File: config.mk
export PLATFORM = asap7
export DESIGN_NAME = cu_adc_decimator_mc
export DESIGN_NICKNAME = d
export VERILOG_FILES = /design/src/rtl/cu_adc_decimator_mc.sv
export SDC_FILE = /design/constraint.sdc
export NUM_CORES = 1
export LEC_CHECK = 0
export BUFFER_PORTS_ARGS = -buffer_cell BUFx2_ASAP7_75t_R
export CAP_MARGIN = 40
export CORE_MARGIN = 1
export CORE_UTILIZATION = 55
export CORNER = WC
export CTS_BUF_LIST = BUFx8_ASAP7_75t_R
export CTS_CLUSTER_DIAMETER = 20
export DETAILED_ROUTE_END_ITERATION = 10
export PLACE_DENSITY_LB_ADDON = 0.1
export SLEW_MARGIN = 40
export SYNTH_ARGS = -nofsm -noshare
export SYNTH_HDL_FRONTEND = slang
export SYNTH_SLANG_ARGS = --single-unit
File: constraint.sdc
# times in ps, capacitances in fF
create_clock -name clk -period 790 [get_ports clk]
set_input_delay 118.5 -clock clk [delete_from_list [all_inputs] [get_ports clk]]
set_output_delay 118.5 -clock clk [all_outputs]
set_load 2 [all_outputs]
File: src/rtl/cu_adc_decimator_mc.sv
// Multi-channel ADC decimator: per-channel pick or block mean over 2^rate samples.
// Optional: define CU_DEC_ROUND_EN for round-half-up averaging.
module cu_adc_decimator_mc #(
  parameter int DATA_W = 16,
  parameter int NCH    = 4,
  parameter int CH_W   = 2,
  parameter int ACC_W  = DATA_W + 7
) (
  input  logic              clk,
  input  logic              rst,
  input  logic              drdy,
  input  logic [DATA_W-1:0] datain,
  input  logic [CH_W-1:0]   din_ch,
  input  logic [2:0]        rate,
  input  logic              mode,
  output logic [DATA_W-1:0] dataout,
  output logic [CH_W-1:0]   dout_ch,
  output logic              data_rdy
);

  localparam int CNT_W = 7;
  localparam logic [CH_W:0] NCH_L = (CH_W+1)'(NCH);

  logic                    drdy_d;
  logic [2:0]              rate_q;
  logic                    mode_q;
  logic [CNT_W-1:0]        cnt [NCH];
  logic signed [ACC_W-1:0] acc [NCH];

  logic                    accept;
  logic                    ch_ok;
  logic                    cfg_chg;
  logic                    take;
  logic                    last;
  logic [7:0]              blk;
  logic [CNT_W-1:0]        term;
  logic [CNT_W-1:0]        cnt_sel;
  logic signed [ACC_W-1:0] acc_sel;
  logic signed [ACC_W-1:0] din_sx;
  logic signed [ACC_W-1:0] sum;
  logic signed [ACC_W-1:0] rnd;
  logic signed [ACC_W-1:0] sum_r;
  logic [DATA_W-1:0]       avg;
  logic [DATA_W-1:0]       res;

  assign accept  = drdy & ~drdy_d;
  assign ch_ok   = {1'b0, din_ch} < NCH_L;
  assign cfg_chg = (rate != rate_q) || (mode != mode_q);
  assign take    = accept & ch_ok & ~cfg_chg;

  // Terminal count of the current block: 2^rate_q - 1.
  assign blk  = 8'd1 << rate_q;
  assign term = CNT_W'(blk - 8'd1);

  // Select the addressed channel's counter and accumulator.
  always_comb begin
    cnt_sel = '0;
    acc_sel = '0;
    for (int i = 0; i < NCH; i++) begin
      if (din_ch == CH_W'(i)) begin
        cnt_sel = cnt[i];
        acc_sel = acc[i];
      end
    end
  end

  assign last   = (cnt_sel == term);
  assign din_sx = {{(ACC_W-DATA_W){datain[DATA_W-1]}}, datain};
  assign sum    = acc_sel + din_sx;

`ifdef CU_DEC_ROUND_EN
  // Half an LSB of the result, so the shift rounds half up.
  always_comb begin
    rnd = '0;
    if (rate_q != 3'd0) rnd = ACC_W'(1) <<< (rate_q - 3'd1);
  end
`else
  assign rnd = '0;
`endif

  assign sum_r = sum + rnd;
  assign avg   = DATA_W'(sum_r >>> rate_q);
  assign res   = mode_q ? avg : datain;

  // Config tracking, per-channel accumulation and output register.
  always_ff @(posedge clk) begin
    if (rst) begin
      drdy_d   <= 1'b0;
      rate_q   <= rate;
      mode_q   <= mode;
      dataout  <= '0;
      dout_ch  <= '0;
      data_rdy <= 1'b0;
      for (int i = 0; i < NCH; i++) begin
        cnt[i] <= '0;
        acc[i] <= '0;
      end
    end else begin
      drdy_d   <= drdy;
      data_rdy <= 1'b0;
      if (cfg_chg) begin
        rate_q <= rate;
        mode_q <= mode;
        for (int i = 0; i < NCH; i++) begin
          cnt[i] <= '0;
          acc[i] <= '0;
        end
      end else if (take) begin
        for (int i = 0; i < NCH; i++) begin
          if (din_ch == CH_W'(i)) begin
            if (last) begin
              cnt[i] <= '0;
              acc[i] <= '0;
            end else begin
              cnt[i] <= cnt[i] + CNT_W'(1);
              acc[i] <= sum;
            end
          end
        end
        if (last) begin
          dataout  <= res;
          dout_ch  <= din_ch;
          data_rdy <= 1'b1;
        end
      end
    end
  end

endmodule

==> results_dict.tcl, run 1 <==
set metrics [dict create \
    drv_cap 0 \
    drtIter0Drc 268 \
    relSlewSlack_pct 48.4 \
    cts_hold_buf 0 \
    finalNetCount 1361 \
    start_util_pct 55.9 \
    critPathKind "reg -> reg" \
    track_usage_pct 12.6 \
    ir_drop_mv 1.54 \
    grt_max_degree 39 \
    clock_sinks 144 \
    placementRows 60 \
    finalClockSkew_ps 8.08 \
    multi_input_area_um2 94.0 \
    final_util_pct 64.2 \
    synth_area_um2 148 \
    ys_seq_area_share_pct 28.3 \
    antenna_cells 0 \
    finalCriticalPeriod_ps 793 \
    yosys.area.top_type_share_pct 28.3 \
    hold_start "rate[1]" \
    dpl_worst_slack_ps -85.2 \
    synth.most_common_cell "DFFHQNx1" \
    yosys_warnings 1 \
    grt-ovfl-total 0 \
    fin_crit_sh_pct 100 \
    worstPathRequired_ps 859 \
    synthArstFlopShare_pct 0 \
    reg2reg_slack_ps -3 \
    io_buffers 43 \
    endpoint_kind "register" \
    clock_latency_ps 94 \
    die_area_um2 339 \
    register_area_um2 42.0 \
    vias 11600 \
    die_w_um 18.4 \
    setup_ws_ps -3.36 \
    p_leak_uw 2.16 \
    nFillCells 1492 \
    dr_wl_m4_um 419 \
    place_hpwl_um 2810 \
    outcome "complete, but fails checks" \
    htree_levels 4 \
    wl_um 3590 \
    worstReg2RegEnd "dataout[10]" \
    synthToLayoutAreaGrowth_pct 14.8 \
    timing.hold.ws_ps 27.1 \
    gp_congestion 0.600 \
    ys_top_cells_by_area "DFFHQNx1 (28%), OAI22x1 (6.6%), OA211x2 (5.5%)" \
    timing.fmax_ghz 1.26 \
    syn_inst 1171 \
    synth_commonest_cells "DFFHQNx1 (144), INVx1 (89), BUFx2 (84)" \
    p_total_uw 453 \
    start_kind "register" \
    yosysTopAreaCell "DFFHQNx1" \
    ant_nets 0 \
    ios 44 \
    cts-buffers-inserted 17 \
    placed_cells 1436 \
    worst_hold_path.endpoint "rate_q[1]" \
    rsz0062_at_grt "true" \
    worst-slew-pin-transition_ps 165 \
    grt_pass1_wl_um 5460 \
    violations "setup timing" \
    yosys_register_bits 144 \
    cts_buffer_depth 2 \
    wl_m2_um 1380 \
    hold_depth 1 \
    drive_above_1_share_pct 45.1 \
    cp_max_fo 5 \
    hp-class "in -> reg" \
    arrival_ps 862 \
    hold_viol 0 \
    setup_viol 3 \
    rr_worst_depth 17 \
    vias_per_cell 7.92 \
    syn_nets 1197 \
    cts_tree "done" \
    wl_per_cell_um 2.45 \
    first_pass_iters 4 \
    powerDensity_mw_per_mm2 2660 \
    core_area_um2 265 \
    ys_types 48 \
    top_layer "M5" \
    fp.dieH_um 18.4 \
    synth-main-ff-cell "DFFHQNx1" \
    clk_pin_slew_ps 30 \
    wl_m3_um 1750 \
    slew_violations 0 \
    grt_pass1_vias 10200 \
    drc 0 \
    cts_root_buf "BUFx8" \
    fin_cells 1468 \
    avgSynthCellArea_um2 0.127 \
    reg2reg_from "acc[2][0]" \
]
==> area by class of cell <==
| type | instances | area share, % |
|---|---|---|
| Multi-Input combinational cell | 836 | 55.2 |
| Sequential cell | 144 | 24.7 |
| Timing Repair Buffer | 245 | 11.7 |
| Inverter | 91 | 2.40 |
| Clock inverter | 15 | 2.19 |
| Tap cell | 120 | 2.06 |
| Clock buffer | 17 | 1.75 |
==> how the worst max path moves through the flow <==
stage | from | end | cells past startpoint
floorplan | din_ch[1] | dataout[7] | 19
global placement | din_ch[1] | dataout[15] | 15
detailed placement | din_ch[1] | dataout[10] | 18
CTS | acc[2][0] | dataout[10] | 17
global route | acc[2][0] | dataout[10] | 17
finish | acc[2][0] | dataout[10] | 17
==> sequential cells by signal, indices dropped and copies added, names as in the netlist <==
register	cells
dataout	16
cnt	28
data_rdy	1
rate_q	3
drdy_d	1
acc	92
dout_ch	2
mode_q	1
==> stage by stage <==
step | instance area (um2) | TNS [ps]
2_1_floorplan | 148 | -800
3_3_place_gp | 163 | -3616
3_5_place_dp | 163 | -4125
4_1_cts | 170 | -0.414
5_1_grt | 170 | -154
6_report | 170 | -6.03
==> cells in the final DEF, fill, tap and decap left out, drive strengths merged, types with 2 or more instances in the layout <==
master,n
OA31,4
AND2,56
AND5,5
CKINVDC,10
OA21,70
AOI22,6
NAND3,4
NAND2,82
AO32,13
AO31,7
MAJ,9
AO21,75
XNOR2,38
AOI221,5
OA211,70
OR4,11
AO221,10
OR2,40
OAI21,38
OAI22,67
DFFHQN,144
OR3,70
AND4,10
OR5,3
OA221,2
BUF,262
AO211,11
AND3,23
INV,96
NOR2,53
AO22,3
NOR3,8
AOI211,12
XOR2,7
AOI21,19
==> power breakdown <==
group	switching [uW]	total [uW]	internal, uW
Clock	81.3	149	68.1
Combinational	68.0	131	61.6
Sequential	0.956	172	170
==> logic make-up (layout without fill, tap and decap cells) <==
kind of cell | count (synthesis) | in the layout | share of synthesized area [%]
simple gates | 365 | 365 | 22.6
compound gates | 416 | 416 | 35.0
flops | 144 | 144 | 28.3
xor+xnor | 45 | 45 | 4.88
buf+inv | 191 | 368 | 8.31
fa+ha+maj | 10 | 10 | 0.935
==> critical path, stage by stage, from the launching register on <==
cell	delay (ps)
DFFHQNx1	96
NAND2x2	21
OA211x2	46
OA21x2	38
INVx2	14
FAx1	31
BUFx3	45
NOR2x1	19
AOI221x1	30
OA31x2	50
AND4x2	67
OR2x2	35
AO33x2	44
XNOR2x2	66
OA211x2	54
AO21x1	40
AO221x1	50
OAI22x1	21
==> repair_timing <==
item                                    in CTS  in global routing
setup buffers                                0                  0
cloned                                       0                  0
endpoints found under the setup margin       1                 11
pin swaps                                    0                 10
resized for setup                            0                  3
==> layer usage <==
metal	track usage [%]	up-vias
M7	0	-
M6	0	0
M5	1.73	0
M4	3.21	29
M3	25.6	707
M2	30.8	6382
M1	-	4503
Power figures use the tool's default switching activity.
==> inputs of run 2 (changes only) <==
--- a/config.mk
+++ b/config.mk
@@ -14,6 +14,7 @@
 export CTS_CLUSTER_DIAMETER = 20
 export DETAILED_ROUTE_END_ITERATION = 10
+export GPL_TIMING_DRIVEN = 0
 export PLACE_DENSITY_LB_ADDON = 0.1
-export SLEW_MARGIN = 40
+export SLEW_MARGIN = 5
 export SYNTH_ARGS = -nofsm -noshare
 export SYNTH_HDL_FRONTEND = slang
==> constraint.sdc (replaced) <==
# times in ps, capacitances in fF
create_clock -name clk -period 790 [get_ports clk]
set_input_delay 118.5 -clock clk [delete_from_list [all_inputs] [get_ports clk]]
set_output_delay 118.5 -clock clk [all_outputs]
set_load 10 [all_outputs]
==> run 2 against run 1 <==
The run still ends with setup timing unresolved. Wire length up 2.5%. Register-to-register slack got worse by 26 ps. Critical path type is now in -> reg. Worst setup slack lost 34 ps. Largest cell class unchanged. Core utilization fell by 2.7 points. Critical endpoint is now dataout[7]. Die area did not move. Clock skew rose by 0.55 ps. Largest power group unchanged. Maximum frequency decreased by 4.2%. Non-clock buffer count down 78.
==> results_dict.tcl, run 2 (synthesized netlist as in run 1, its figures left out) <==
set metrics [dict create \
    slowest_stage "AND4x2" \
    clock_latency_ps 93 \
    wl_m2_um 1470 \
    final_util_pct 61.5 \
    nFillCells 1536 \
    wl_per_cell_um 2.64 \
    first_pass_iters 4 \
    die_w_um 18.4 \
    largest_reg_flops 92 \
    start_util_pct 55.9 \
    powerDensity_mw_per_mm2 2660 \
    antenna_cells 0 \
    drive_above_1_share_pct 41.5 \
    cp_max_fo 8 \
    clkPwrFrac_pct 32.0 \
    setup_viol 38 \
    power_frac_seq_pct 39.5 \
    rsz0062_at_grt "true" \
    finalClockSkew_ps 8.64 \
    comb_power_share_pct 28.5 \
    switching_share_pct 32.8 \
    cp_cell_sequence "BUFx12f > BUFx12f > BUFx12f > NAND2x2 > OA211x2 > OA21x2 > INVx2 > FAx1 > BUFx3 > NOR2x1 > AOI221x1 > OA31x2 > AND4x2 > OA21x2 > OR4x1 > XNOR2x2 > OR2x2 > AO32x1 > OA222x2 > OAI22x1" \
    cts_buffer_depth 2 \
    dr_wl_m4_um 414 \
    drtIter0Drc 332 \
    worstPathRequired_ps 854 \
    outcome "complete, but fails checks" \
    grt_pass1_vias 9860 \
    ir_drop_mv 1.34 \
    clock_sinks 144 \
    finalNetCount 1284 \
    fp.dieH_um 18.4 \
    track_usage_pct 12.8 \
    final_common_cell "DFFHQNx1" \
    worst-slew-pin-transition_ps 126 \
    wl_um 3680 \
    arrival_ps 892 \
    finalCriticalPeriod_ps 828 \
    reg.largest.list "acc: 92 flops, cnt: 28 flops, dataout: 16 flops" \
    crit_path_max_incr_delay_ps 74 \
    relSlewSlack_pct 60.6 \
    cts-buffers-inserted 17 \
    hp-class "in -> reg" \
    setup_ws_ps -37.7 \
    gp_congestion 0.593 \
    synthToLayoutAreaGrowth_pct 10.1 \
    slew_violations 0 \
    clk_pin_slew_ps 30 \
    place_hpwl_um 2840 \
    placementRows 60 \
    p_int_uw 290 \
    critPathKind "in -> reg" \
    fin_crit_sh_pct 105 \
    critPathMostFrequentCell "BUFx12f" \
    mostFrequentLayoutCells "DFFHQNx1 (144), BUFx2 (127), INVx1 (89), NAND2x1 (80), AO21x1 (74)" \
    grt_pass1_wl_um 5500 \
    ios 44 \
    endpoint_kind "register" \
    top_register "acc" \
    start_kind "input port" \
    htree_levels 4 \
    ant_nets 0 \
    p_switching_uw 143 \
    grt_max_degree 17 \
    cts_hold_buf 0 \
    place_area_um2 155 \
    design_area_um2 163 \
    cts_tree "done" \
    p_leak_uw 2.03 \
    core_area_um2 265 \
    die_area_um2 339 \
    grt-ovfl-total 0 \
    cts_root_buf "BUFx8" \
    vias 11400 \
    io_buffers 41 \
    drv_cap 0 \
    wl_m3_um 1760 \
    violations "setup timing" \
    hold_viol 0 \
    timing.fmax_ghz 1.21 \
    vias_per_cell 8.17 \
    drc 0 \
]
run 2: cell count changes in the layout (fill, tap and decap cells not counted), moves of 3 or more:
| cell | before | now |
|---|---|---|
| INVx2 | 5 | 2 |
| CKINVDCx5p33 | 5 | 1 |
| BUFx12f | 0 | 4 |
| BUFx6f | 22 | 6 |
| BUFx3 | 22 | 28 |
| INVx1 | 86 | 89 |
| BUFx2 | 199 | 127 |
| INVx3 | 1 | 4 |
run 2: critical path: cells and delay by family:
kind | cells | cell delay (ps)
xor+xnor | 1 | 73
compound gates | 8 | 341
fa+ha+maj | 1 | 29
simple gates | 5 | 188
buf+inv | 5 | 132
run 2: worst paths after layout:
path                                  from         end  slack [ps]  cells after the start
worst min-delay path               rate[1]   rate_q[1]          55                      2
worst min register to register  acc[1][22]  acc[1][22]          76                      1
worst max-delay path             din_ch[1]  dataout[7]         -38                     20
worst max register to register   acc[2][0]  dataout[7]         -30                     17
run 2: power by group through the flow:
| stage | clock [uW] | sequential, uW | combinational, uW |
|---|---|---|---|
| finish | 139 | 172 | 124 |
| CTS | 141 | 172 | 120 |
| detailed placement | 0 | 178 | 114 |
| global placement | 0 | 178 | 114 |
| floorplan | 0 | 178 | 94.7 |
| global route | 146 | 171 | 128 |
run 2: routing by layer:
layer / share of wire, % / track usage, % / vias to the layer above
M7: 0 / 0 / -
M6: 0 / 0 / 0
M5: 1.0 / 1.73 / 0
M4: 11 / 2.38 / 30
M3: 48 / 25.5 / 677
M2: 40 / 32.8 / 6311
M1: - / - / 4349
run 2: metrics by stage:
step                      hold WS, ps  setup TNS (ps)  setup slack [ps]  total power [uW]  cells
final                            55.0           -1055             -37.7               434   1391
after detailed placement         75.5          -16761              -210               292   1332
after floorplan                  72.5            -801             -74.9               272   1171
after global placement           74.3          -16680              -209               292   1332
after global routing             49.3           -1492             -48.9               446   1391
after CTS                        53.4            -431             -34.0               433   1384
run 2: layout make-up:
| class | count | area (um2) | share of cell area, % |
|---|---|---|---|
| multi-input cells | 837 | 94.7 | 58.0 |
| inverters | 91 | 4.10 | 2.51 |
| clock inverters | 15 | 2.01 | 1.23 |
| plain buffers | 95 | 8.12 | 4.98 |
| repair buffers | 72 | 5.74 | 3.52 |
| flip-flops and latches | 144 | 42.0 | 25.7 |
| clock buffers | 17 | 2.97 | 1.82 |
| well taps | 120 | 3.50 | 2.15 |
run 2: what timing repair did:
action	in CTS	in global routing
pin swaps	22	12
setup endpoints to repair	106	73
cloned	0	1
setup buffers	24	7
gates resized for setup	24	10
==> inputs of run 3 (changes only) <==
clock period = 1040 ps   (was 790 ps; I/O delays follow)
==> run 3 against run 2 <==
The flow now finishes without violations. Clock-buffer cell count up 2. Combinational power down 29%. Sequential share of layout area up 0.63 points. Worst setup slack better by 91 ps. Critical path type unchanged. Critical endpoint unchanged. Highest routed layer unchanged.
==> results_dict.tcl, run 3 (synthesized netlist as in run 1, its figures left out) <==
set metrics [dict create \
    outcome "finished clean" \
    top_register "acc" \
    critPathKind "in -> reg" \
    timing.fmax_ghz 1.01 \
    slowest_stage "XNOR2x2" \
    clock_latency_ps 95 \
    ir_drop_mv 0.932 \
    drtIter0Drc 319 \
    finalClockSkew_ps 9.65 \
    drv_cap 0 \
    clock_sinks 144 \
    dpl_worst_slack_ps -32.9 \
    placementRows 60 \
    cts_buffer_depth 2 \
    wl_m3_um 1710 \
    synthToLayoutAreaGrowth_pct 7.47 \
    start_kind "input port" \
    nFillCells 1525 \
    reg.largest.list "acc: 92 flops, cnt: 28 flops, dataout: 16 flops" \
    hold_depth 1 \
    dr_wl_m4_um 398 \
    mostFrequentLayoutCells "DFFHQNx1 (144), BUFx2 (125), INVx1 (90), NAND2x1 (82), AO21x1 (75)" \
    timing.hold.ws_ps 75.3 \
    antenna_cells 0 \
    p_leak_uw 1.97 \
    setup_ws_ps 53.5 \
    finalNetCount 1257 \
    setup_viol 0 \
    cts-buffers-inserted 17 \
    start_util_pct 55.9 \
    cp_max_fo 10 \
    wl_um 3570 \
    cts_setup_buffers 0 \
    final_common_cell "DFFHQNx1" \
    cts_tree "done" \
    clk_pin_slew_ps 25 \
    hold_viol 0 \
    grt_max_degree 17 \
    track_usage_pct 12.5 \
    arrival_ps 1050 \
    fp.dieH_um 18.4 \
    grt_pass1_wl_um 5390 \
    htree_levels 4 \
    cp_cell_sequence "BUFx2 > INVx1 > BUFx3 > OA211x2 > OA21x2 > INVx1 > FAx1 > BUFx2 > NOR2x1 > AOI221x1 > OA31x2 > AND4x1 > OR3x1 > AO221x1 > XNOR2x2 > OR2x2 > AO32x1 > OA222x2 > OAI22x1" \
    die_area_um2 339 \
    reg2reg_slack_ps 150 \
    first_pass_iters 4 \
    core_area_um2 265 \
    finalCriticalPeriod_ps 986 \
    drc 0 \
    ios 44 \
    worstPathRequired_ps 1103 \
    vias_per_cell 8.25 \
    ant_nets 0 \
    grt_pass1_vias 9755 \
    wl_m2_um 1410 \
    place_hpwl_um 2840 \
    hp-class "reg -> reg" \
    fin_crit_sh_pct 94.9 \
    rsz0062_at_grt "false" \
    vias 11200 \
    cts_root_buf "BUFx8" \
    crit_path_max_incr_delay_ps 80 \
    endpoint_kind "register" \
    grt-ovfl-total 0 \
    slew_violations 0 \
    worst-slew-pin-transition_ps 189 \
    drive_above_1_share_pct 39.5 \
    rr_worst_depth 17 \
    powerDensity_mw_per_mm2 2030 \
    die_w_um 18.4 \
    io_buffers 41 \
    relSlewSlack_pct 40.8 \
    wl_per_cell_um 2.62 \
    gp_congestion 0.600 \
    cts_hold_buf 0 \
    cts.repair.resized 0 \
    largest_reg_flops 92 \
]
run 3: path summary, 6_finish.rpt:
kind / startpoint / end
worst min-delay path: acc[2][17] / acc[2][17]
worst min register to register: acc[2][17] / acc[2][17]
worst max register to register: acc[2][0] / dataout[7]
worst max-delay path: din_ch[0] / dataout[7]
run 3: power breakdown:
group	internal (uW)	leakage (uW)	total (uW)	switching, uW
Clock	52.8	0.0794	105	52.6
Combinational	36.5	1.53	88.0	50.0
Sequential	130	0.363	131	0.503
run 3: final cells by class:
class | instances | area, um2 | share of cell area, %
timing repair buffer | 41 | 2.99 | 1.88
clock buffer | 19 | 3.32 | 2.09
tap | 120 | 3.50 | 2.20
multi-input combinational | 836 | 93.9 | 58.9
clock inverter | 12 | 1.25 | 0.787
sequential | 144 | 42.0 | 26.4
buffer | 100 | 8.28 | 5.20
inverter | 91 | 4.04 | 2.54
run 3: routing by layer:
layer / track usage [%] / share of wire, % / vias to the layer above
M5: 1.98 / 1.5 / 0
M3: 25.0 / 48 / 710
M7: 0 / 0 / -
M2: 31.4 / 39 / 6202
M4: 2.67 / 11 / 39
M1: - / - / 4294
M6: 0 / 0 / 0
run 3: worst max-delay path: cells and delay by family:
family,cells,cell delay (ps)
adders and majority gates,1,35
buffers and inverters,5,208
and+or+nand+nor,4,189
AOI/OAI and AO/OA,8,375
xor gates and xnor gates,1,80
run 3: stage by stage:
step / util [%] / area, um2 / instances / total power [uW] / TNS, ps
after floorplan: - / 148 / 1171 / 207 / 0
after global placement: 58.3 / 155 / 1332 / 222 / -98.6
after detailed placement: 58.3 / 155 / 1332 / 222 / -132
after CTS: 60.1 / 159 / 1363 / 324 / 0
after global routing: 60.1 / 159 / 1363 / 331 / 0
final: 60.1 / 159 / 1363 / 324 / 0
